File: config.mk
export PLATFORM = ihp-sg13g2
export DESIGN_NAME = any1_ifetch_seq
export DESIGN_NICKNAME = d
export VERILOG_FILES = /design/src/rtl/any1_pkg.sv /design/src/rtl/any1_ifetch_seq.sv
export SDC_FILE = /design/constraint.sdc
export NUM_CORES = 1
export LEC_CHECK = 0
export ABC_AREA = 1
export BUFFER_PORTS_ARGS = -buffer_cell sg13g2_buf_1
export CORE_AREA = 20 20 386 389
export CTS_BUF_LIST = sg13g2_buf_8
export CTS_CLUSTER_DIAMETER = 120
export DETAILED_ROUTE_END_ITERATION = 12
export DIE_AREA = 0 0 406 409
export PLACE_DENSITY = 0.71
export SYNTH_ARGS = -nofsm -noshare
export SYNTH_HDL_FRONTEND = slang
export SYNTH_SLANG_ARGS = --single-unit
File: constraint.sdc
create_clock -name clk_i -period 3.1 [get_ports clk_i]
set_input_delay 0 -clock clk_i [delete_from_list [all_inputs] [get_ports clk_i]]
set_output_delay 0 -clock clk_i [all_outputs]
set_load 0.05 [all_outputs]
File: src/rtl/any1_pkg.sv
// rtl/any1_pkg.sv - shared fetch/align types and constants
package any1_pkg;

   localparam int AWID          = 32;
   localparam int LINEW         = 512;
   localparam int LINE_OFS_BITS = 6;
   localparam int IP_INC        = 4;

   // Fetch-side bundle handed to the aligner
   typedef struct packed {
      logic [LINEW-1:0] cacheline;
      logic [AWID-1:0]  ip;
      logic [AWID-1:0]  pip;
      logic             predict_taken;
   } sInstAlignIn;

   // Aligned instruction handed to decode
   typedef struct packed {
      logic [31:0]     ir;
      logic [AWID-1:0] ip;
      logic            predict_taken;
   } sInstAlignOut;

   typedef enum logic [1:0] {
      S_RESET,
      S_RUN,
      S_MISS,
      S_FAULT
   } eIfetchState;

endpackage

File: src/rtl/any1_ifetch_seq.sv
// rtl/any1_ifetch_seq.sv - instruction fetch sequencer with single-line buffer
module any1_ifetch_seq
   import any1_pkg::*;
#(
   parameter logic [AWID-1:0] RSTIP = 32'hFFFC0100
)
(
   input  logic             clk_i,
   input  logic             rst_i,
   input  logic             redirect_i,
   input  logic [AWID-1:0]  redirect_ip_i,
   input  logic             bp_taken_i,
   input  logic [AWID-1:0]  bp_target_i,
   output logic             ic_req_o,
   output logic [AWID-1:0]  ic_adr_o,
   input  logic             ic_ack_i,
   input  logic [LINEW-1:0] ic_line_i,
   input  logic             ic_err_i,
   output sInstAlignIn      al_o,
   output logic             out_valid_o,
   input  logic             out_ready_i,
   output logic             fetch_fault_o
);

   localparam int TAGW = AWID - LINE_OFS_BITS;

   eIfetchState      state;
   logic [AWID-1:0]  ip;
   logic [AWID-1:0]  pip;
   logic [LINEW-1:0] line_buf;
   logic [TAGW-1:0]  buf_tag;
   logic             buf_valid;
   logic             drop_pending;
   logic             hit;
   logic             line_load;

   // Line hit and decode handshake qualifier
   always_comb begin
      hit         = buf_valid && (buf_tag == ip[AWID-1:LINE_OFS_BITS]);
      out_valid_o = (state == S_RUN) && hit;
      line_load   = (state == S_MISS) && ic_ack_i && !ic_err_i && !redirect_i;
   end

   // Aligner bundle; the prediction only means something alongside a valid instruction
   always_comb begin
      al_o.cacheline     = line_buf;
      al_o.ip            = ip;
      al_o.pip           = pip;
      al_o.predict_taken = out_valid_o & bp_taken_i;
   end

   // Line data register, captured on a clean, non-redirected ack
   always_ff @(posedge clk_i) begin
      if (line_load)
         line_buf <= ic_line_i;
   end

   // Fetch state machine: ip advance, miss handling, redirects and faults
   always_ff @(posedge clk_i) begin
      if (rst_i) begin
         state         <= S_RESET;
         ip            <= RSTIP;
         pip           <= RSTIP;
         buf_valid     <= 1'b0;
         buf_tag       <= '0;
         ic_req_o      <= 1'b0;
         ic_adr_o      <= '0;
         fetch_fault_o <= 1'b0;
         drop_pending  <= 1'b0;
      end else begin
         fetch_fault_o <= 1'b0;
         // An ack for an abandoned request only retires the drop flag
         if (drop_pending && ic_ack_i)
            drop_pending <= 1'b0;
         if (redirect_i) begin
            // Redirect beats any same-cycle transfer or returning line
            ip       <= redirect_ip_i;
            pip      <= ip;
            state    <= S_RUN;
            ic_req_o <= 1'b0;
            if (state == S_MISS && !ic_ack_i)
               drop_pending <= 1'b1;
         end else begin
            case (state)
               S_RESET: begin
                  state <= S_RUN;
               end
               S_RUN: begin
                  if (hit) begin
                     if (out_ready_i) begin
                        pip <= ip;
                        ip  <= bp_taken_i ? bp_target_i : ip + AWID'(IP_INC);
                     end
                  end else if (!drop_pending) begin
                     ic_req_o <= 1'b1;
                     ic_adr_o <= {ip[AWID-1:LINE_OFS_BITS], {LINE_OFS_BITS{1'b0}}};
                     state    <= S_MISS;
                  end
               end
               S_MISS: begin
                  if (ic_ack_i) begin
                     ic_req_o <= 1'b0;
                     if (ic_err_i) begin
                        buf_valid     <= 1'b0;
                        fetch_fault_o <= 1'b1;
                        state         <= S_FAULT;
                     end else begin
                        buf_valid <= 1'b1;
                        buf_tag   <= ic_adr_o[AWID-1:LINE_OFS_BITS];
                        state     <= S_RUN;
                     end
                  end
               end
               S_FAULT: begin
                  state <= S_FAULT;
               end
               default: begin
                  state <= S_RESET;
               end
            endcase
         end
      end
   end

endmodule

File: ihp-sg13g2_excerpts/config.mk
# From ihp-sg13g2/config.mk (excerpt)
# A value set with ?= is a default, which the design's own settings replace.
export DONT_USE_CELLS += \
sg13g2_lgcp_1 \
sg13g2_sighold \
sg13g2_slgcp_1 \
sg13g2_dfrbp_2
export IO_PLACER_V ?= Metal2
export IO_PLACER_H ?= Metal3
export MIN_ROUTING_LAYER    ?= Metal2
export MAX_ROUTING_LAYER    ?= Metal5
File: ihp-sg13g2_excerpts/tech.lef
# From ihp-sg13g2/lef/sg13g2_tech.lef (excerpt)
LAYER Metal1
  TYPE ROUTING ;
  DIRECTION HORIZONTAL ;
  PITCH 0.42 ;
  WIDTH 0.16 ;
END Metal1
LAYER Metal2
  TYPE ROUTING ;
  DIRECTION VERTICAL ;
  PITCH 0.48 ;
  WIDTH 0.20 ;
END Metal2
LAYER Metal3
  TYPE ROUTING ;
  DIRECTION HORIZONTAL ;
  PITCH 0.42 ;
  WIDTH 0.20 ;
END Metal3
LAYER Metal4
  TYPE ROUTING ;
  DIRECTION VERTICAL ;
  PITCH 0.48 ;
  WIDTH 0.20 ;
END Metal4
LAYER Metal5
  TYPE ROUTING ;
  DIRECTION HORIZONTAL ;
  PITCH 0.42 ;
  WIDTH 0.20 ;
END Metal5
# From ihp-sg13g2/lef/sg13g2_stdcell.lef (excerpt)
SITE CoreSite
  CLASS CORE ;
  SIZE 0.48 BY 3.78 ;
END CoreSite
File: ihp-sg13g2_excerpts/setRC.tcl
# From ihp-sg13g2/setRC.tcl (excerpt)
# kohm/um and pF/um, for estimates until the routed wires are extracted.
set_layer_rc -layer Metal2 -resistance 2.53519E-03 -capacitance 1.69121E-04
set_layer_rc -layer Metal3 -resistance 1.54329E-03 -capacitance 1.82832E-04
set_layer_rc -layer Metal4 -resistance 6.31424E-04 -capacitance 1.66454E-04
set_layer_rc -layer Metal5 -resistance 6.84051E-04 -capacitance 8.57431E-05
set_wire_rc -signal -resistance 2.07259E-03 -capacitance 1.73072E-04
set_wire_rc -clock -resistance 2.48603E-03 -capacitance 1.44812E-04
File: ihp-sg13g2_excerpts/cells.lib
/* Excerpt of the cell library that the flow read, with its values unchanged. Cells: for some kinds
   of gate, the type with the most total area after synthesis of the first run. Some cells of the
   worst setup path after synthesis of the first run are included. Some of that path's arcs have
   their delay table, in full. The other tables are samples, cut to their first index points.
   Everything else is left out. */
/* ihp-sg13g2/lib/sg13g2_stdcell_typ_1p20V_25C.lib */
library (sg13g2_stdcell_typ_1p20V_25C) {
  delay_model : table_lookup;
  capacitive_load_unit (1,pf);
  leakage_power_unit : "1pW";
  time_unit : "1ns";
  voltage_unit : "1V";
  nom_temperature : 25;
  nom_voltage : 1.2;
  operating_conditions (sg13g2_stdcell_typ_1p20V_25C) {
    process : 1;
    temperature : 25;
    voltage : 1.2;
  }
  power_lut_template (POWER_7x7ds1) {
    variable_1 : input_transition_time;
    variable_2 : total_output_net_capacitance;
  }
  lu_table_template (TIMING_DELAY_7x7ds1) {
    variable_1 : input_net_transition;
    variable_2 : total_output_net_capacitance;
  }
  power_lut_template (passive_POWER_7x1ds1) {
    variable_1 : input_transition_time;
  }
  cell (sg13g2_a21oi_1) {
    area : 9.072;
    cell_leakage_power : 114.477;
    pin (Y) {
      direction : "output";
      function : "!((A1*A2)+B1)";
      max_capacitance : 0.3;
    }
    pin (A1) {
      direction : "input";
      capacitance : 0.00301392;
    }
    pin (A2) {
      direction : "input";
      capacitance : 0.00304949;
    }
    pin (B1) {
      direction : "input";
      capacitance : 0.00287829;
    }
  }
  cell (sg13g2_buf_8) {
    area : 23.5872;
    pin (X) {
      direction : "output";
      function : "A";
      max_capacitance : 2.4;
      timing () {
        related_pin : "A";
        timing_sense : positive_unate;
        timing_type : combinational;
        cell_rise (TIMING_DELAY_7x7ds1) {
          index_1 ("0.0186, 0.0966, 0.174, 0.3294, 0.6408, 1.263, 2.5074");
          index_2 ("0.001, 0.1872, 0.312, 0.5184, 0.864, 1.44, 2.4");
          values ( \
            "0.0558704, 0.128711, 0.172578, 0.244419, 0.365035, 0.565099, 0.898737", \
            "0.0936785, 0.167695, 0.211413, 0.283443, 0.403843, 0.604508, 0.938082", \
            "0.118276, 0.194256, 0.23788, 0.309986, 0.430223, 0.630608, 0.964049", \
            "0.153844, 0.234287, 0.277558, 0.348997, 0.468887, 0.668695, 1.00243", \
            "0.202884, 0.292883, 0.335451, 0.406911, 0.526009, 0.725633, 1.05896", \
            "0.269509, 0.377137, 0.419155, 0.489546, 0.608051, 0.806617, 1.13888", \
            "0.359444, 0.487487, 0.536873, 0.606497, 0.725066, 0.923544, 1.25452" \
          );
        }
      }
    }
    pin (A) {
      direction : "input";
      capacitance : 0.00856578;
    }
  }
  cell (sg13g2_dfrbpq_1) {
    area : 48.9888;
    cell_leakage_power : 510.516;
    pin (Q) {
      direction : "output";
      function : "IQ";
      max_capacitance : 0.3;
      timing () {
        related_pin : "CLK";
        timing_sense : non_unate;
        timing_type : rising_edge;
        cell_rise (TIMING_DELAY_7x7ds1) {
          index_1 ("0.0186, 0.0966, 0.174, 0.3294, 0.6408, 1.263, 2.5074");
          index_2 ("0.001, 0.0234, 0.039, 0.0648, 0.108, 0.18, 0.3");
          values ( \
            "0.156312, 0.221556, 0.264872, 0.336742, 0.456284, 0.655461, 0.98727", \
            "0.193883, 0.259702, 0.303134, 0.374646, 0.494267, 0.693571, 1.02603", \
            "0.219552, 0.28525, 0.328671, 0.400172, 0.519756, 0.718981, 1.05283", \
            "0.258003, 0.323679, 0.367198, 0.438686, 0.558207, 0.75734, 1.0894", \
            "0.313349, 0.378983, 0.422406, 0.494019, 0.613563, 0.812697, 1.14462", \
            "0.389671, 0.455303, 0.498808, 0.570266, 0.689911, 0.889149, 1.22102", \
            "0.492522, 0.55849, 0.601935, 0.673454, 0.793027, 0.992345, 1.32417" \
          );
        }
      }
    }
    pin (CLK) {
      direction : "input";
      capacitance : 0.00276968;
      internal_power () {
        rise_power (passive_POWER_7x1ds1) {
          index_1 ("0.0186, 0.0966");
          values ( \
            "0.0110468, 0.0106605" \
          );
        }
      }
    }
    pin (D) {
      direction : "input";
      capacitance : 0.00141962;
    }
    pin (RESET_B) {
      direction : "input";
      capacitance : 0.00508666;
    }
    ff (IQ,IQN) {
      clear : "RESET_B'";
      clocked_on : "CLK";
      next_state : "D";
    }
  }
  cell (sg13g2_mux2_1) {
    area : 18.144;
    cell_leakage_power : 246.339;
    pin (X) {
      direction : "output";
      function : "(!S*A0)+(S*A1)";
      max_capacitance : 0.3;
      internal_power () {
        related_pin : "S";
        rise_power (POWER_7x7ds1) {
          index_1 ("0.0186, 0.0966");
          index_2 ("0.001, 0.0234, 0.039");
          values ( \
            "0.00907677, 0.00945737, 0.00948487", \
            "0.00898543, 0.00934673, 0.00940513" \
          );
        }
      }
    }
    pin (A0) {
      direction : "input";
      capacitance : 0.00278055;
    }
    pin (A1) {
      direction : "input";
      capacitance : 0.00288461;
    }
    pin (S) {
      direction : "input";
      capacitance : 0.00505031;
    }
  }
  cell (sg13g2_nand2_2) {
    area : 10.8864;
    pin (Y) {
      direction : "output";
      function : "!(A*B)";
      max_capacitance : 0.6;
      timing () {
        related_pin : "A";
        timing_sense : negative_unate;
        timing_type : combinational;
        cell_fall (TIMING_DELAY_7x7ds1) {
          index_1 ("0.0186, 0.0966, 0.174, 0.3294, 0.6408, 1.263, 2.5074");
          index_2 ("0.001, 0.0468, 0.078, 0.1296, 0.216, 0.36, 0.6");
          values ( \
            "0.027759, 0.128487, 0.194985, 0.3049, 0.488909, 0.795165, 1.30555", \
            "0.0486642, 0.169885, 0.237191, 0.347275, 0.531201, 0.837848, 1.34838", \
            "0.0604594, 0.205843, 0.277278, 0.388975, 0.572965, 0.879277, 1.39052", \
            "0.0763355, 0.262417, 0.345925, 0.467489, 0.655471, 0.962134, 1.4726", \
            "0.099341, 0.346731, 0.452737, 0.598365, 0.809961, 1.12933, 1.64114", \
            "0.131764, 0.467953, 0.607116, 0.796369, 1.05556, 1.42464, 1.97195", \
            "0.178595, 0.631576, 0.82412, 1.07624, 1.41814, 1.88283, 2.53313" \
          );
        }
      }
    }
    pin (A) {
      direction : "input";
      capacitance : 0.00559162;
    }
    pin (B) {
      direction : "input";
      capacitance : 0.00571313;
    }
  }
}
### Cells and area after synthesis of the first run, for the excerpt's cell types

Cells by type:

| cell | number | area of all instances (um^2) |
|---|---|---|
| dfrbpq_1 | 634 | 31,058.9 |
| mux2_1 | 512 | 9,289.7 |
| a21oi_1 | 121 | 1,097.7 |
| buf_8 | 19 | 448.2 |
| nand2_2 | 5 | 54.4 |
| types not in the excerpt (26) | 548 | 4,747.4 |
| total | 1,839 | 46,696.3 |

### Cell delays on the worst setup path before layout of the first run

No wires, ideal clock.

| start of the path | value |
|---|---|
| path kind | register to register |
| launch clock arrival | 0.0000 ns |

Arcs:

| cell | timing arc | edge in and out | slew at the input (ns) | load (pF) | arc delay (ns) |
|---|---|---|---|---|---|
| dfrbpq_1 | CLK->Q | rise->rise | 0.0000 | 0.0587 | 0.3107 |
| buf_8 | A->X | rise->rise | 0.2446 | 0.0152 | 0.1404 |
| nand3_1 | A->Y | rise->fall | 0.0321 | 0.0036 | 0.0641 |
| buf_4 | A->X | fall->fall | 0.0849 | 0.0139 | 0.1033 |
| nor3_2 | C->Y | fall->rise | 0.0280 | 0.0169 | 0.1214 |
| nand4_1 | A->Y | rise->fall | 0.1419 | 0.0036 | 0.1162 |
| buf_4 | A->X | fall->fall | 0.0954 | 0.0136 | 0.1082 |
| nor3_2 | C->Y | fall->rise | 0.0281 | 0.0146 | 0.1106 |
| nand4_1 | A->Y | rise->fall | 0.1299 | 0.0036 | 0.1131 |
| buf_4 | A->X | fall->fall | 0.0934 | 0.0140 | 0.1075 |
| nor3_2 | C->Y | fall->rise | 0.0283 | 0.0117 | 0.0976 |
| nand4_1 | A->Y | rise->fall | 0.1130 | 0.0036 | 0.1087 |
| buf_4 | A->X | fall->fall | 0.0906 | 0.0140 | 0.1061 |
| nor3_2 | C->Y | fall->rise | 0.0282 | 0.0117 | 0.0976 |
| nand4_1 | A->Y | rise->fall | 0.1094 | 0.0036 | 0.1078 |
| buf_4 | A->X | fall->fall | 0.0913 | 0.0136 | 0.1061 |
| nor3_2 | C->Y | fall->rise | 0.0279 | 0.0175 | 0.1240 |
| nand3_1 | A->Y | rise->fall | 0.1470 | 0.0057 | 0.1136 |
| nand2_1 | A->Y | fall->rise | 0.0915 | 0.0029 | 0.0495 |
| nand3_1 | A->Y | rise->fall | 0.0375 | 0.0055 | 0.0780 |
| nand2_2 | A->Y | fall->rise | 0.0724 | 0.0057 | 0.0417 |
| nand2_2 | A->Y | rise->fall | 0.0361 | 0.0055 | 0.0428 |
| nand2_2 | A->Y | fall->rise | 0.0323 | 0.0014 | 0.0243 |

| end of the path | value |
|---|---|
| data arrival time | 2.3935 ns |
| data required time | 2.9829 ns |
| setup slack | 0.5894 ns |

==> results of run 1 <==
## cell type report
class / instances / share of cell area
tie: 640 / 0.0645
inverter: 78 / 0.00625
multi-input combinational: 987 / 0.191
clock buffer: 113 / 0.0370
clock inverter: 4 / 0.000655
sequential: 634 / 0.431
timing repair buffer: 1941 / 0.269
## through the flow
stage                     hold slack, ns  cell area (um^2)
after floorplan                   0.0581             51300
after global placement             0.190             59800
after detailed placement           0.191             59800
after CTS                        0.00296             72000
after global routing              0.0262             72000
final                             0.0329             72000
## placed cells by master (no fill, tap or decap), types with 3 or more instances in the layout
master,Yosys,layout
sg13g2_nor3_1,4,4
sg13g2_nand2_2,5,5
sg13g2_buf_1,108,1353
sg13g2_a22oi_1,23,23
sg13g2_nor2_1,36,36
sg13g2_and3_1,5,5
sg13g2_a21oi_1,121,121
sg13g2_dfrbpq_1,634,634
sg13g2_nand4_1,15,15
sg13g2_buf_8,19,114
sg13g2_mux2_1,512,512
sg13g2_and2_1,5,5
sg13g2_o21ai_1,112,112
sg13g2_buf_2,1,4
sg13g2_dlygate4sd3_1,0,581
sg13g2_xnor2_1,8,8
sg13g2_nand2_1,60,60
sg13g2_tielo,1,6
sg13g2_inv_1,68,70
sg13g2_nor3_2,5,5
sg13g2_a221oi_1,28,28
sg13g2_tiehi,1,634
sg13g2_inv_2,8,8
sg13g2_nand2b_1,3,3
sg13g2_nor4_1,9,9
sg13g2_nand3_1,32,32
## cells by family (layout without fill, tap and decap cells)
group | Yosys count | in the layout | share of synthesized area
flops | 634 | 634 | 0.665
mux | 512 | 512 | 0.199
compound gates | 285 | 285 | 0.0596
buf+inv | 216 | 2136 | 0.0393
simple gates | 180 | 180 | 0.0336
xor+xnor | 10 | 10 | 0.00311
other cells | 2 | 640 | 0.000311
## metal layers
metal | vias up | share of wire | track usage | wire, um
Metal5 | - | 0.0014 | 0.000183 | 249
Metal3 | 979 | 0.43 | 0.197 | 73400
Metal2 | 11700 | 0.52 | 0.324 | 89300
Metal1 | 11500 | - | - | -
Metal4 | 20 | 0.053 | 0.00969 | 9080
## where the power goes
part | internal [uW] | switching, uW | total (uW)
sequential | 12600 | 471 | 13000
clock | 2690 | 2210 | 4900
combinational | 1410 | 3140 | 4540
## sequential cells by signal, indices dropped and copies added (netlist names), 2 cells and up
| name | cells |
|---|---|
| state | 2 |
| ip | 32 |
| buf_tag | 26 |
| pip | 32 |
| ic_adr_o | 26 |
| line_buf | 512 |
## worst min-delay path, stage by stage
cell	delay [ns]
sg13g2_buf_1	0.05
sg13g2_a22oi_1	0.13
sg13g2_nand2_1	0.07
sg13g2_a21oi_1	0.06
sg13g2_o21ai_1	0.04
## repair_timing
action | 4_1_cts | 5_1_grt
endpoints found under the setup margin | 0 | 2
setup buffers | 0 | 2
hold buffers | 581 | 0
endpoints found under the hold margin | 550 | 0
## final timing paths
path | start | to | cells past startpoint
max | ip[2] | ip[24] | 14
min | redirect_ip_i[18] | ip[18] | 5
max reg2reg | ip[2] | ip[24] | 14
min reg2reg | buf_tag[20] | buf_tag[20] | 2
==> impl_table.tex, run 1 <==
\begin{tabular}{lr}
\hline
Metric & Value \\
\hline
\multicolumn{2}{l}{\textbf{Global routing}} \\
Overall global routing resource usage & 0.129 \\
Number of global-route vias before repair & roughly 24k \\
First-pass GRT wire length & 232,000 um \\
Antenna violations before repair & 2 \\
Maximum number of pins on one net before global-route repair & 17 \\
Total grt overflow & 0 \\
\multicolumn{2}{l}{\textbf{Placement}} \\
Number of cells in the design after placement & approximately 3.7k \\
DP Worst Slack & 0.390 ns \\
Detail Placement HPWL & $\sim$130,000 um \\
Last weighted congestion value of the routability-driven placer & a little under 0.7 \\
Count of input and output buffers & $\sim$1.2k \\
\multicolumn{2}{l}{\textbf{Clock tree}} \\
CTS HTree Levels & 4 \\
Clock buffers created by TritonCTS & between 90 and 100 \\
Cell chosen for the clock root & sg13g2\_buf\_8 \\
Maximum root-to-sink buffer count & 3 \\
Clock sink count & 634 \\
TritonCTS clock tree & built \\
Source-to-sink clock delay at the later pin of the worst-skew pair & about 0.4 ns \\
Post-cts gate resize count & 0 \\
Clock transition at the registers of the reported paths & 0.04 ns \\
\multicolumn{2}{l}{\textbf{Synth}} \\
Post-synthesis register bit count & roughly 630 \\
Synth top area share & 0.665 \\
Number of different library cells in the post-synthesis netlist & 31 \\
Most area-consuming cells after synthesis & sg13g2\_dfrbpq\_1 (67\%), sg13g2\_mux2\_1 (20\%), sg13g2\_a21oi\_1 (2.4\%), sg13g2\_o21ai\_1 (2.2\%), sg13g2\_buf\_1 (1.7\%) \\
Mean Syn Cell Area & 25.4 um\^{}2 \\
Post-synthesis sequential area ratio & 0.665 \\
Cell with the most instances after synthesis & sg13g2\_dfrbpq\_1 \\
Cell area after technology mapping & 46,700 um\^{}2 \\
Largest area contributor in the synthesized netlist & sg13g2\_dfrbpq\_1 \\
Dominant register cell in the synthesized netlist & sg13g2\_dfrbpq\_1 \\
Instance count of the mapped netlist & approximately 1.8k \\
Most used standard cells in the synthesized netlist & sg13g2\_dfrbpq\_1 (634), sg13g2\_mux2\_1 (512), sg13g2\_a21oi\_1 (121) \\
Syn. warnings & 1 \\
\multicolumn{2}{l}{\textbf{Power}} \\
Total power per unit cell area & 312 nW/um\^{}2 \\
Worst supply voltage drop on vdd & 6710 uV \\
Static leakage power & about 4.4 uW \\
Total design power & around 22,000 uW \\
\multicolumn{2}{l}{\textbf{Finish}} \\
Fillers & between 6k and 7k \\
FF/Latch Area & 31,100 um\^{}2 \\
Number of nets in the finished design & 4,963 \\
Util after Layout & 0.543 \\
Count of antenna diodes in the layout & 0 \\
Fraction of final layout cells with drive strength greater than 1 & 0.0323 \\
Fin cells & approximately 4.4k \\
Area delta synth->final & 54.3\% \\
Multi-input gate area in the final layout & 13,800 um\^{}2 \\
\multicolumn{2}{l}{\textbf{Floorplan}} \\
Chip width & roughly 410 um \\
Standard-cell row count & 96 \\
Height of the die & between 400 and 500 um \\
Well-tap cell count & 0 \\
Std-Cell Core Area & around 130,000 um\^{}2 \\
Floorplan die area & around 170,000 um\^{}2 \\
Total I/O pin count & around 1.2k \\
Initial core utilization & 0.352 \\
\multicolumn{2}{l}{\textbf{Critical path}} \\
Required time at the endpoint of the critical path & around 3.4 ns \\
Arr. time, crit path & around 3.1 ns \\
CP Capture Type & flop \\
Worst-path cell chain & nand3\_1 -> nor3\_2 -> nand4\_1 -> buf\_4 -> nor3\_2 -> nand4\_1 -> nor3\_2 -> nand4\_1 -> nor3\_2 -> nand4\_1 -> and3\_1 -> a221oi\_1 -> dlygate4sd3\_1 -> o21ai\_1 \\
Peak per-stage delay on the critical path & $\sim$0.4 ns \\
Critical path type & reg2reg \\
Kind of launch point of the worst setup path & flop \\
Number of buffers and inverters on the critical path & 2 \\
Internal reg-to-reg setup slack & 0.29 ns \\
Worst path top cell family by delay & simple AND/OR/NAND/NOR gates \\
Cell with the largest stage delay on the worst path & sg13g2\_dlygate4sd3\_1 \\
Top fanout value on the critical path & 6 \\
\multicolumn{2}{l}{\textbf{Drt}} \\
First-iteration detailed-routing DRC count & $\sim$1.7k \\
Count of TritonRoute iterations in the first routing pass & 5 \\
Count of antenna-violating nets left after detailed routing & 0 \\
Final routed wire length divided by cell count & between 30 and 40 um \\
Detailed Route WL & about 170,000 um \\
Via/cell ratio & $\sim$5.5 \\
DRC & 0 \\
Via count & $\sim$24k \\
\multicolumn{2}{l}{\textbf{STA}} \\
Post-Route Setup TNS & 0 ns \\
Clock Skew & around 0.027 ns \\
Fmax & 0.356 GHz \\
Number of failing hold endpoints at the final stage & 0 \\
Remaining max-slew budget at the tightest pin & 0.817 \\
Smallest setup slack after layout & approximately 0.29 ns \\
Tmin final & 2.81 ns \\
Least-Margin Pin Slew & 0.460 ns \\
Ratio of final minimum period to clock period & 0.907 \\
Unrepaired setup endpoints after global routing & no \\
Pins over their fanout limit & 1 \\
Setup violators final & 0 \\
Number of max-slew violations in the final report & 0 \\
\multicolumn{2}{l}{\textbf{Min path}} \\
Worst min-delay path class & in2reg \\
\multicolumn{2}{l}{\textbf{Status}} \\
Result of the run & finished, violations left \\
Failing checks & max-fanout violations \\
\multicolumn{2}{l}{\textbf{Run}} \\
\# Max-Cap Violations & 0 \\
\hline
\end{tabular}
(Power assumes the default switching activity.)
==> inputs of run 2 (changes only) <==
ABC_AREA = not set   (was 1)
ABC_CLOCK_PERIOD_IN_PS = 3100   (was not set)
CORE_AREA = 20 20 392 395   (was 20 20 386 389)
DIE_AREA = 0 0 412 415   (was 0 0 406 409)
PLACE_DENSITY = 0.7   (was 0.71)
SETUP_SLACK_MARGIN = 0.4   (was not set)
==> run 2 against run 1 <==
Net effect: the run still ends with max-fanout violations unresolved; worst setup slack better by 0.39 ns; clock skew decreased by 0.00056 ns; total power down 0.16%; synthesized cell count grew 5.2%; non-clock buffer count is 2 higher; combinational power about the same; count of clock-buffer cells in the layout unchanged; global-route usage about the same; critical path depth down 8; sequential share of layout area fell by 0.63 points; critical endpoint is now line_buf[41]; largest power group unchanged; highest routed layer unchanged.
==> impl_table.tex, run 2 <==
\begin{tabular}{lr}
\hline
Metric & Value \\
\hline
\multicolumn{2}{l}{\textbf{STA}} \\
Least-Margin Pin Slew & 1.02 ns (was 0.460 ns) \\
Fmax & 0.412 GHz (was 0.356 GHz) \\
Number of max-slew violations in the final report & 0 (unchanged) \\
Tmin final & 2.42 ns (was 2.81 ns) \\
Pins over their fanout limit & 1 (unchanged) \\
Remaining max-slew budget at the tightest pin & 0.592 (was 0.817) \\
Unrepaired setup endpoints after global routing & no (unchanged) \\
Clock Skew & 0.0264 ns (was 0.0270 ns) \\
Ratio of final minimum period to clock period & 0.782 (was 0.907) \\
Post-Route Setup TNS & 0 ns (unchanged) \\
Number of failing hold endpoints at the final stage & 0 (unchanged) \\
Setup violators final & 0 (unchanged) \\
Worst Hold Margin & 0.111 ns (was 0.0329 ns) \\
\multicolumn{2}{l}{\textbf{Drt}} \\
Metal2 wire length & 91,300 um (was 89,300 um) \\
Detailed Route WL & 177,000 um (was 172,000 um) \\
DRC & 0 (unchanged) \\
Via/cell ratio & 5.52 (was 5.50) \\
Via count & 24.7k (was 24.2k) \\
First-iteration detailed-routing DRC count & 1,744 (was 1,664) \\
Metal4 Wirelength & 9670 um (was 9080 um) \\
Final routed wire length divided by cell count & 39.5 um (was 39.1 um) \\
Count of antenna-violating nets left after detailed routing & 0 (unchanged) \\
Length of routed Metal3 wiring & 75,200 um (was 73,400 um) \\
Count of TritonRoute iterations in the first routing pass & 5 (unchanged) \\
\multicolumn{2}{l}{\textbf{Finish}} \\
Fin cells & 4,468 (was 4,397) \\
Commonest non-fill, non-tap cell in the layout & sg13g2\_buf\_1 (unchanged) \\
Fraction of final layout cells with drive strength greater than 1 & 0.0309 (was 0.0323) \\
Area delta synth->final & 51.9\% (was 54.3\%) \\
Util after Layout & 0.531 (was 0.543) \\
Max reg flops & 512 (unchanged) \\
Regs by FF count & line\_buf (512), ip (32), pip (32) (unchanged) \\
Fillers & 7,138 (was 6,647) \\
Most used cells in the layout excluding fill and tap cells & sg13g2\_buf\_1 (1,355), sg13g2\_dfrbpq\_1 (634), sg13g2\_tiehi (634) (was sg13g2\_buf\_1 (1,353), sg13g2\_dfrbpq\_1 (634), sg13g2\_tiehi (634)) \\
Largest register by flop count & line\_buf (unchanged) \\
Number of nets in the finished design & 5,030 (was 4,963) \\
\multicolumn{2}{l}{\textbf{Min path}} \\
Worst hold endpoint & ip[5] (was ip[18]) \\
Beginning of the worst hold path & bp\_target\_i[5] (was redirect\_ip\_i[18]) \\
Worst min-delay path class & in2reg (unchanged) \\
Hold Crit Depth & 5 (unchanged) \\
\multicolumn{2}{l}{\textbf{Critical path}} \\
Internal reg-to-reg setup slack & 0.68 ns (was 0.29 ns) \\
Reg-to-reg startpoint & state[1] (was ip[2]) \\
Peak per-stage delay on the critical path & 0.87 ns (was 0.40 ns) \\
CP Capture Type & flop (unchanged) \\
Arr. time, crit path & 2.69 ns (was 3.08 ns) \\
Reg-to-reg endpoint & line\_buf[41] (was ip[24]) \\
Cell with the largest stage delay on the worst path & sg13g2\_nand4\_1 (was sg13g2\_dlygate4sd3\_1) \\
Kind of launch point of the worst setup path & flop (unchanged) \\
Top fanout value on the critical path & 8 (was 6) \\
Worst-path cell chain & nor2b\_1 -> nand4\_1 -> buf\_1 -> buf\_1 -> buf\_1 -> mux2\_1 (was nand3\_1 -> nor3\_2 -> nand4\_1 -> buf\_4 -> nor3\_2 -> nand4\_1 -> nor3\_2 -> nand4\_1 -> nor3\_2 -> nand4\_1 -> and3\_1 -> a221oi\_1 -> dlygate4sd3\_1 -> o21ai\_1) \\
Required time at the endpoint of the critical path & 3.37 ns (was 3.36 ns) \\
Cell repeated most along the worst path & sg13g2\_buf\_1 \\
Worst reg2reg path depth & 6 (was 14) \\
Critical path type & reg2reg (unchanged) \\
\multicolumn{2}{l}{\textbf{Floorplan}} \\
Chip width & 412 um (was 406 um) \\
Total I/O pin count & 1,195 (unchanged) \\
Floorplan die area & 171,000 um\^{}2 (was 166,000 um\^{}2) \\
Std-Cell Core Area & 138,000 um\^{}2 (was 133,000 um\^{}2) \\
Standard-cell row count & 98 (was 96) \\
Initial core utilization & 0.350 (was 0.352) \\
Height of the die & 415 um (was 409 um) \\
Well-tap cell count & 0 (unchanged) \\
\multicolumn{2}{l}{\textbf{Synth}} \\
Instance count of the mapped netlist & 1,934 (was 1,839) \\
Syn. warnings & 1 (unchanged) \\
Most used standard cells in the synthesized netlist & sg13g2\_dfrbpq\_1 (634), sg13g2\_mux2\_1 (537), sg13g2\_nand2\_1 (137) (was sg13g2\_dfrbpq\_1 (634), sg13g2\_mux2\_1 (512), sg13g2\_a21oi\_1 (121)) \\
Post-synthesis sequential area ratio & 0.645 (was 0.665) \\
Number of different library cells in the post-synthesis netlist & 38 (was 31) \\
Synth top area share & 0.645 (was 0.665) \\
Post-synthesis register bit count & 634 (unchanged) \\
Cell area after technology mapping & 48,100 um\^{}2 (was 46,700 um\^{}2) \\
Cell with the most instances after synthesis & sg13g2\_dfrbpq\_1 (unchanged) \\
Dominant register cell in the synthesized netlist & sg13g2\_dfrbpq\_1 (unchanged) \\
Most area-consuming cells after synthesis & sg13g2\_dfrbpq\_1 (65\%), sg13g2\_mux2\_1 (20\%), sg13g2\_nand2\_1 (2.1\%), sg13g2\_a21oi\_1 (1.5\%), sg13g2\_buf\_1 (1.3\%) (was sg13g2\_dfrbpq\_1 (67\%), sg13g2\_mux2\_1 (20\%), sg13g2\_a21oi\_1 (2.4\%), sg13g2\_o21ai\_1 (2.2\%), sg13g2\_buf\_1 (1.7\%)) \\
Largest area contributor in the synthesized netlist & sg13g2\_dfrbpq\_1 (unchanged) \\
Mean Syn Cell Area & 24.9 um\^{}2 (was 25.4 um\^{}2) \\
\multicolumn{2}{l}{\textbf{Placement}} \\
Count of input and output buffers & 1,188 (unchanged) \\
Number of cells in the design after placement & 3,765 (was 3,697) \\
Detail Placement HPWL & 138,000 um (was 132,000 um) \\
Last weighted congestion value of the routability-driven placer & 0.684 (was 0.674) \\
\multicolumn{2}{l}{\textbf{Power}} \\
Net switching power & 5770 uW (was 5820 uW) \\
Share of total power in the clock network & 0.218 (about the same) \\
Total power per unit cell area & 307 nW/um\^{}2 (was 312 nW/um\^{}2) \\
Static leakage power & 4.62 uW (was 4.40 uW) \\
Switching portion of total power & 0.257 (was 0.259) \\
Total design power & 22,400 uW (was 22,500 uW) \\
Combinational power share & 0.202 (about the same) \\
Worst supply voltage drop on vdd & 5280 uV (was 6710 uV) \\
Cell internal power dissipation & 16,700 uW (about the same) \\
Power share of the sequential group & 0.580 (about the same) \\
\multicolumn{2}{l}{\textbf{Global routing}} \\
Maximum number of pins on one net before global-route repair & 17 (unchanged) \\
First-pass GRT wire length & 239,000 um (was 232,000 um) \\
Number of global-route vias before repair & 24.6k (was 24.2k) \\
Overall global routing resource usage & 0.129 (about the same) \\
Total grt overflow & 0 (unchanged) \\
Antenna violations before repair & 8 (was 2) \\
\multicolumn{2}{l}{\textbf{Clock tree}} \\
Maximum root-to-sink buffer count & 3 (unchanged) \\
Clock sink count & 634 (unchanged) \\
CTS Hold Bufs & 582 (was 581) \\
TritonCTS clock tree & built (unchanged) \\
CTS HTree Levels & 4 (unchanged) \\
Source-to-sink clock delay at the later pin of the worst-skew pair & 0.40 ns (about the same) \\
Clock transition at the registers of the reported paths & 0.03 ns (was 0.04 ns) \\
Post-CTS repair timing setup buffer count & 0 (unchanged) \\
Post-cts gate resize count & 0 (unchanged) \\
Cell chosen for the clock root & sg13g2\_buf\_8 (unchanged) \\
Clock buffers created by TritonCTS & 98 (unchanged) \\
\multicolumn{2}{l}{\textbf{Run}} \\
\# Max-Cap Violations & 0 (unchanged) \\
\multicolumn{2}{l}{\textbf{Status}} \\
Result of the run & finished, violations left (unchanged) \\
Failing checks & max-fanout violations (unchanged) \\
\hline
\end{tabular}
[run 2: metrics by stage]
stage	instance area, um^2	worst slack (ns)
final	73100	0.676
after global routing	73100	0.429
after CTS	73100	0.533
after detailed placement	60900	0.531
after global placement	60900	0.596
after floorplan	52800	1.39
[run 2: logic make-up (layout without fill, tap and decap cells)]
kind of cell / Yosys count / count (layout) / share of synthesized area
XOR/XNOR: 28 / 28 / 0.00844
buffers and inverters: 194 / 2087 / 0.0403
flip-flops: 634 / 634 / 0.645
other: 2 / 643 / 0.000302
AO/OA/AOI/OAI: 163 / 163 / 0.0339
AND/OR/NAND/NOR: 370 / 370 / 0.0671
multiplexers: 543 / 543 / 0.205
[run 2: layout make-up]
| type | instances | area (um^2) | share of cell area |
|---|---|---|---|
| tie cells | 640 | 4640 | 0.0635 |
| clock buffers | 113 | 2670 | 0.0365 |
| flip-flops and latches | 634 | 31100 | 0.425 |
| clock inverters | 5 | 47.2 | 0.000645 |
| inverters | 26 | 142 | 0.00194 |
| repair buffers | 1943 | 19400 | 0.265 |
| multi-input cells | 1104 | 15100 | 0.207 |
| diodes | 3 | 16.3 | 0.000223 |
[run 2: worst max-delay path: cells and delay by family (launching register included)]
kind / cells / cell delay, ns
buf+inv: 3 / 0.79
flops: 1 / 0.22
mux: 1 / 0.19
simple gates: 2 / 1.10
[run 2: worst max path at each step]
stage,startpoint,endpoint,slack (ns),cells after the start
6_report,state[1],line_buf[41],0.68,6
5_1_grt,state[1],line_buf[439],0.43,6
4_1_cts,state[1],line_buf[337],0.53,6
3_5_place_dp,state[1],line_buf[339],0.53,6
3_3_place_gp,state[1],line_buf[341],0.60,6
2_1_floorplan,ip[21],ip[2],1.39,8
[run 2: routing by layer]
layer | vias to the layer above | global-route usage | part of all wire
Metal1 | 11700 | - | -
Metal3 | 990 | 0.197 | 0.43
Metal2 | 12000 | 0.319 | 0.52
Metal5 | - | 0.000690 | 0.0029
Metal4 | 40 | 0.0135 | 0.055
[run 2: power by group through the flow]
stage | sequential [uW] | combinational (uW) | clock [uW]
2_1_floorplan | 14800 | 870 | 0
3_3_place_gp | 13100 | 3940 | 0
3_5_place_dp | 13100 | 3950 | 0
4_1_cts | 13000 | 4460 | 4880
5_1_grt | 13100 | 4720 | 5180
6_report | 13000 | 4540 | 4880
==> inputs of run 3 (changes only) <==
ABC_CLOCK_PERIOD_IN_PS = 2400   (was 3100)
clock period = 2.4 ns   (was 3.1 ns; I/O delays follow)
==> run 3 against run 2 <==
Net effect: the flow still finishes with violations (max-fanout violations); sequential share of layout area shrank 0.17 points; critical endpoint is now ip[14]; combinational power grew 29%; total power grew 29%; via count grew 0.24%; largest cell class unchanged; clock power grew 29%; highest routed layer unchanged; final area grew 0.43%.
==> impl_table.tex, run 3 (synthesized netlist as in run 2, its figures left out) <==
\begin{tabular}{lr}
\hline
Metric & Value \\
\hline
\multicolumn{2}{l}{\textbf{Clock tree}} \\
Clock sink count & 634 (unchanged) \\
Source-to-sink clock delay at the later pin of the worst-skew pair & 0.39 ns (was 0.40 ns) \\
Maximum root-to-sink buffer count & 3 (unchanged) \\
TritonCTS clock tree & built (unchanged) \\
Clock transition at the registers of the reported paths & 0.03 ns (about the same) \\
Clock buffers created by TritonCTS & 98 (unchanged) \\
Cell chosen for the clock root & sg13g2\_buf\_8 (unchanged) \\
CTS HTree Levels & 4 (unchanged) \\
\multicolumn{2}{l}{\textbf{Critical path}} \\
Top fanout value on the critical path & 8 (unchanged) \\
WP depth & 9 (was 6) \\
Arr. time, crit path & 2.16 ns (was 2.69 ns) \\
Number of buffers and inverters on the critical path & 3 (unchanged) \\
Worst path top cell family by delay & buffers and inverters (was simple AND/OR/NAND/NOR gates) \\
Peak per-stage delay on the critical path & 0.40 ns (was 0.87 ns) \\
Beginning of the critical path & ip[8] (was state[1]) \\
CP Capture Type & flop (unchanged) \\
Cell with the largest stage delay on the worst path & sg13g2\_dlygate4sd3\_1 (was sg13g2\_nand4\_1) \\
Worst-path cell chain & xnor2\_1 -> nand4\_1 -> nor4\_2 -> buf\_2 -> a21oi\_2 -> buf\_4 -> a221oi\_1 -> a21oi\_1 -> dlygate4sd3\_1 (was nor2b\_1 -> nand4\_1 -> buf\_1 -> buf\_1 -> buf\_1 -> mux2\_1) \\
Reg-to-reg startpoint & ip[8] (was state[1]) \\
Required time at the endpoint of the critical path & 2.67 ns (was 3.37 ns) \\
Reg-to-reg endpoint & ip[14] (was line\_buf[41]) \\
Kind of launch point of the worst setup path & flop (unchanged) \\
Internal reg-to-reg setup slack & 0.50 ns (was 0.68 ns) \\
CP endpoint & ip[14] (was line\_buf[41]) \\
Worst reg2reg path depth & 9 (was 6) \\
Critical path type & reg2reg (unchanged) \\
\multicolumn{2}{l}{\textbf{Status}} \\
Failing checks & max-fanout violations (unchanged) \\
Result of the run & finished, violations left (unchanged) \\
\multicolumn{2}{l}{\textbf{Placement}} \\
Count of input and output buffers & 1,188 (unchanged) \\
Last weighted congestion value of the routability-driven placer & 0.683 (was 0.684) \\
DP Worst Slack & 0.498 ns (was 0.531 ns) \\
Detail Placement HPWL & 137,000 um (was 138,000 um) \\
Dpl cell area & 61,000 um\^{}2 (was 60,900 um\^{}2) \\
\multicolumn{2}{l}{\textbf{STA}} \\
Remaining max-slew budget at the tightest pin & 0.817 (was 0.592) \\
Setup violators final & 0 (unchanged) \\
Unrepaired setup endpoints after global routing & yes (was no) \\
Smallest setup slack after layout & 0.505 ns (was 0.676 ns) \\
Clock Skew & 0.0103 ns (was 0.0264 ns) \\
Number of failing hold endpoints at the final stage & 0 (unchanged) \\
Number of max-slew violations in the final report & 0 (unchanged) \\
Least-Margin Pin Slew & 0.459 ns (was 1.02 ns) \\
Fmax & 0.528 GHz (was 0.412 GHz) \\
Ratio of final minimum period to clock period & 0.790 (was 0.782) \\
Tmin final & 1.90 ns (was 2.42 ns) \\
Pins over their fanout limit & 1 (unchanged) \\
Post-Route Setup TNS & 0 ns (unchanged) \\
\multicolumn{2}{l}{\textbf{Drt}} \\
Via count & 24.7k (about the same) \\
Count of antenna-violating nets left after detailed routing & 0 (unchanged) \\
Final routed wire length divided by cell count & 39.2 um (was 39.5 um) \\
DRC & 0 (unchanged) \\
First-iteration detailed-routing DRC count & 1,799 (was 1,744) \\
Via/cell ratio & 5.49 (was 5.52) \\
Detailed Route WL & 177,000 um (about the same) \\
Count of TritonRoute iterations in the first routing pass & 5 (unchanged) \\
\multicolumn{2}{l}{\textbf{Finish}} \\
Area delta synth->final & 52.5\% (was 51.9\%) \\
Most used cells in the layout excluding fill and tap cells & sg13g2\_buf\_1 (1,377), sg13g2\_tiehi (634), sg13g2\_dfrbpq\_1 (629) (was sg13g2\_buf\_1 (1,355), sg13g2\_dfrbpq\_1 (634), sg13g2\_tiehi (634)) \\
Regs by FF count & line\_buf (512), ip (32), pip (32) (unchanged) \\
Number of nets in the finished design & 5,065 (was 5,030) \\
Fraction of final layout cells with drive strength greater than 1 & 0.0347 (was 0.0309) \\
Commonest non-fill, non-tap cell in the layout & sg13g2\_buf\_1 (unchanged) \\
Cell area after layout & 73,400 um\^{}2 (was 73,100 um\^{}2) \\
Largest register by flop count & line\_buf (unchanged) \\
Max reg flops & 512 (unchanged) \\
\multicolumn{2}{l}{\textbf{Power}} \\
Net switching power & 7420 uW (was 5770 uW) \\
Share of total power in the clock network & 0.217 (was 0.218) \\
Static leakage power & 4.61 uW (was 4.62 uW) \\
Combinational power share & 0.203 (was 0.202) \\
Cell internal power dissipation & 21,500 uW (was 16,700 uW) \\
Switching portion of total power & 0.256 (was 0.257) \\
Worst supply voltage drop on vdd & 8130 uV (was 5280 uV) \\
Total power per unit cell area & 395 nW/um\^{}2 (was 307 nW/um\^{}2) \\
Power share of the sequential group & 0.580 (about the same) \\
\multicolumn{2}{l}{\textbf{Global routing}} \\
Overall global routing resource usage & 0.129 (about the same) \\
Number of global-route vias before repair & 24.6k (about the same) \\
First-pass GRT wire length & 239,000 um (about the same) \\
Total grt overflow & 0 (unchanged) \\
Antenna violations before repair & 10 (was 8) \\
Maximum number of pins on one net before global-route repair & 17 (unchanged) \\
\multicolumn{2}{l}{\textbf{Floorplan}} \\
Floorplan die area & 171,000 um\^{}2 (unchanged) \\
Height of the die & 415 um (unchanged) \\
Standard-cell row count & 98 (unchanged) \\
Total I/O pin count & 1,195 (unchanged) \\
Std-Cell Core Area & 138,000 um\^{}2 (unchanged) \\
Well-tap cell count & 0 (unchanged) \\
Chip width & 412 um (unchanged) \\
Initial core utilization & 0.350 (unchanged) \\
\multicolumn{2}{l}{\textbf{Min path}} \\
Worst min-delay path class & in2reg (unchanged) \\
\multicolumn{2}{l}{\textbf{Run}} \\
\# Max-Cap Violations & 0 (unchanged) \\
\hline
\end{tabular}
==> run 3: worst min path at each step <==
| stage | to | cells after the start | from |
|---|---|---|---|
| CTS | ip[11] | 4 | bp_target_i[11] |
| finish | ip[17] | 5 | redirect_ip_i[17] |
| global route | ip[17] | 5 | redirect_ip_i[17] |
| global placement | ip[1] | 3 | redirect_ip_i[1] |
| detailed placement | ip[1] | 3 | redirect_ip_i[1] |
| floorplan | fetch_fault_o | 2 | ic_err_i |
==> run 3: power by group through the flow <==
| stage | Combinational, uW | Clock, uW | Sequential (uW) |
|---|---|---|---|
| finish | 5870 | 6290 | 16800 |
| global route | 6120 | 6700 | 16900 |
| CTS | 5780 | 6290 | 16800 |
| detailed placement | 5110 | 0 | 16900 |
| global placement | 5110 | 0 | 16900 |
| floorplan | 1120 | 0 | 19200 |
==> run 3: stage by stage <==
step                      power (uW)  instances  utilization  hold slack, ns
after floorplan                20300       2572            -           0.101
after global placement         22000       3778        0.443           0.179
after detailed placement       22000       3778        0.443           0.177
after CTS                      28800       4478        0.532         0.00601
after global routing           29700       4505        0.533          0.0168
final                          29000       4505        0.533          0.0557
==> run 3: final cells by class <==
class                   count  area [um^2]
multi-input cells        1104        15100
repair buffers           1978        19700
clock buffers             113         2670
fillers                  7086        64200
flip-flops and latches    634        31100
tie cells                 640         4640
inverters                  26          142
diodes                      4         21.8
clock inverters             6         47.2
==> run 3: what timing repair did <==
item                       in CTS  in global routing
resized for setup               0                  6
pin swaps                       1                 14
setup endpoints to repair       1                 25
setup buffers                   1                 22
hold buffers                  580                  1
hold endpoints to repair      554                  1
==> run 3: per-layer routing <==
layer	global-route usage	vias up	routed length, um
Metal1	-	11700	-
Metal2	0.323	11800	91300
Metal3	0.196	1135	74900
Metal4	0.0102	25	10100
Metal5	0.00103	-	409
==> run 3: worst reg2reg max path, stage delays in order, from the launching register on <==
cell	delay [ns]
sg13g2_dfrbpq_2	0.24
sg13g2_xnor2_1	0.12
sg13g2_nand4_1	0.19
sg13g2_nor4_2	0.24
sg13g2_buf_2	0.15
sg13g2_a21oi_2	0.07
sg13g2_buf_4	0.13
sg13g2_a221oi_1	0.16
sg13g2_a21oi_1	0.08
sg13g2_dlygate4sd3_1	0.40
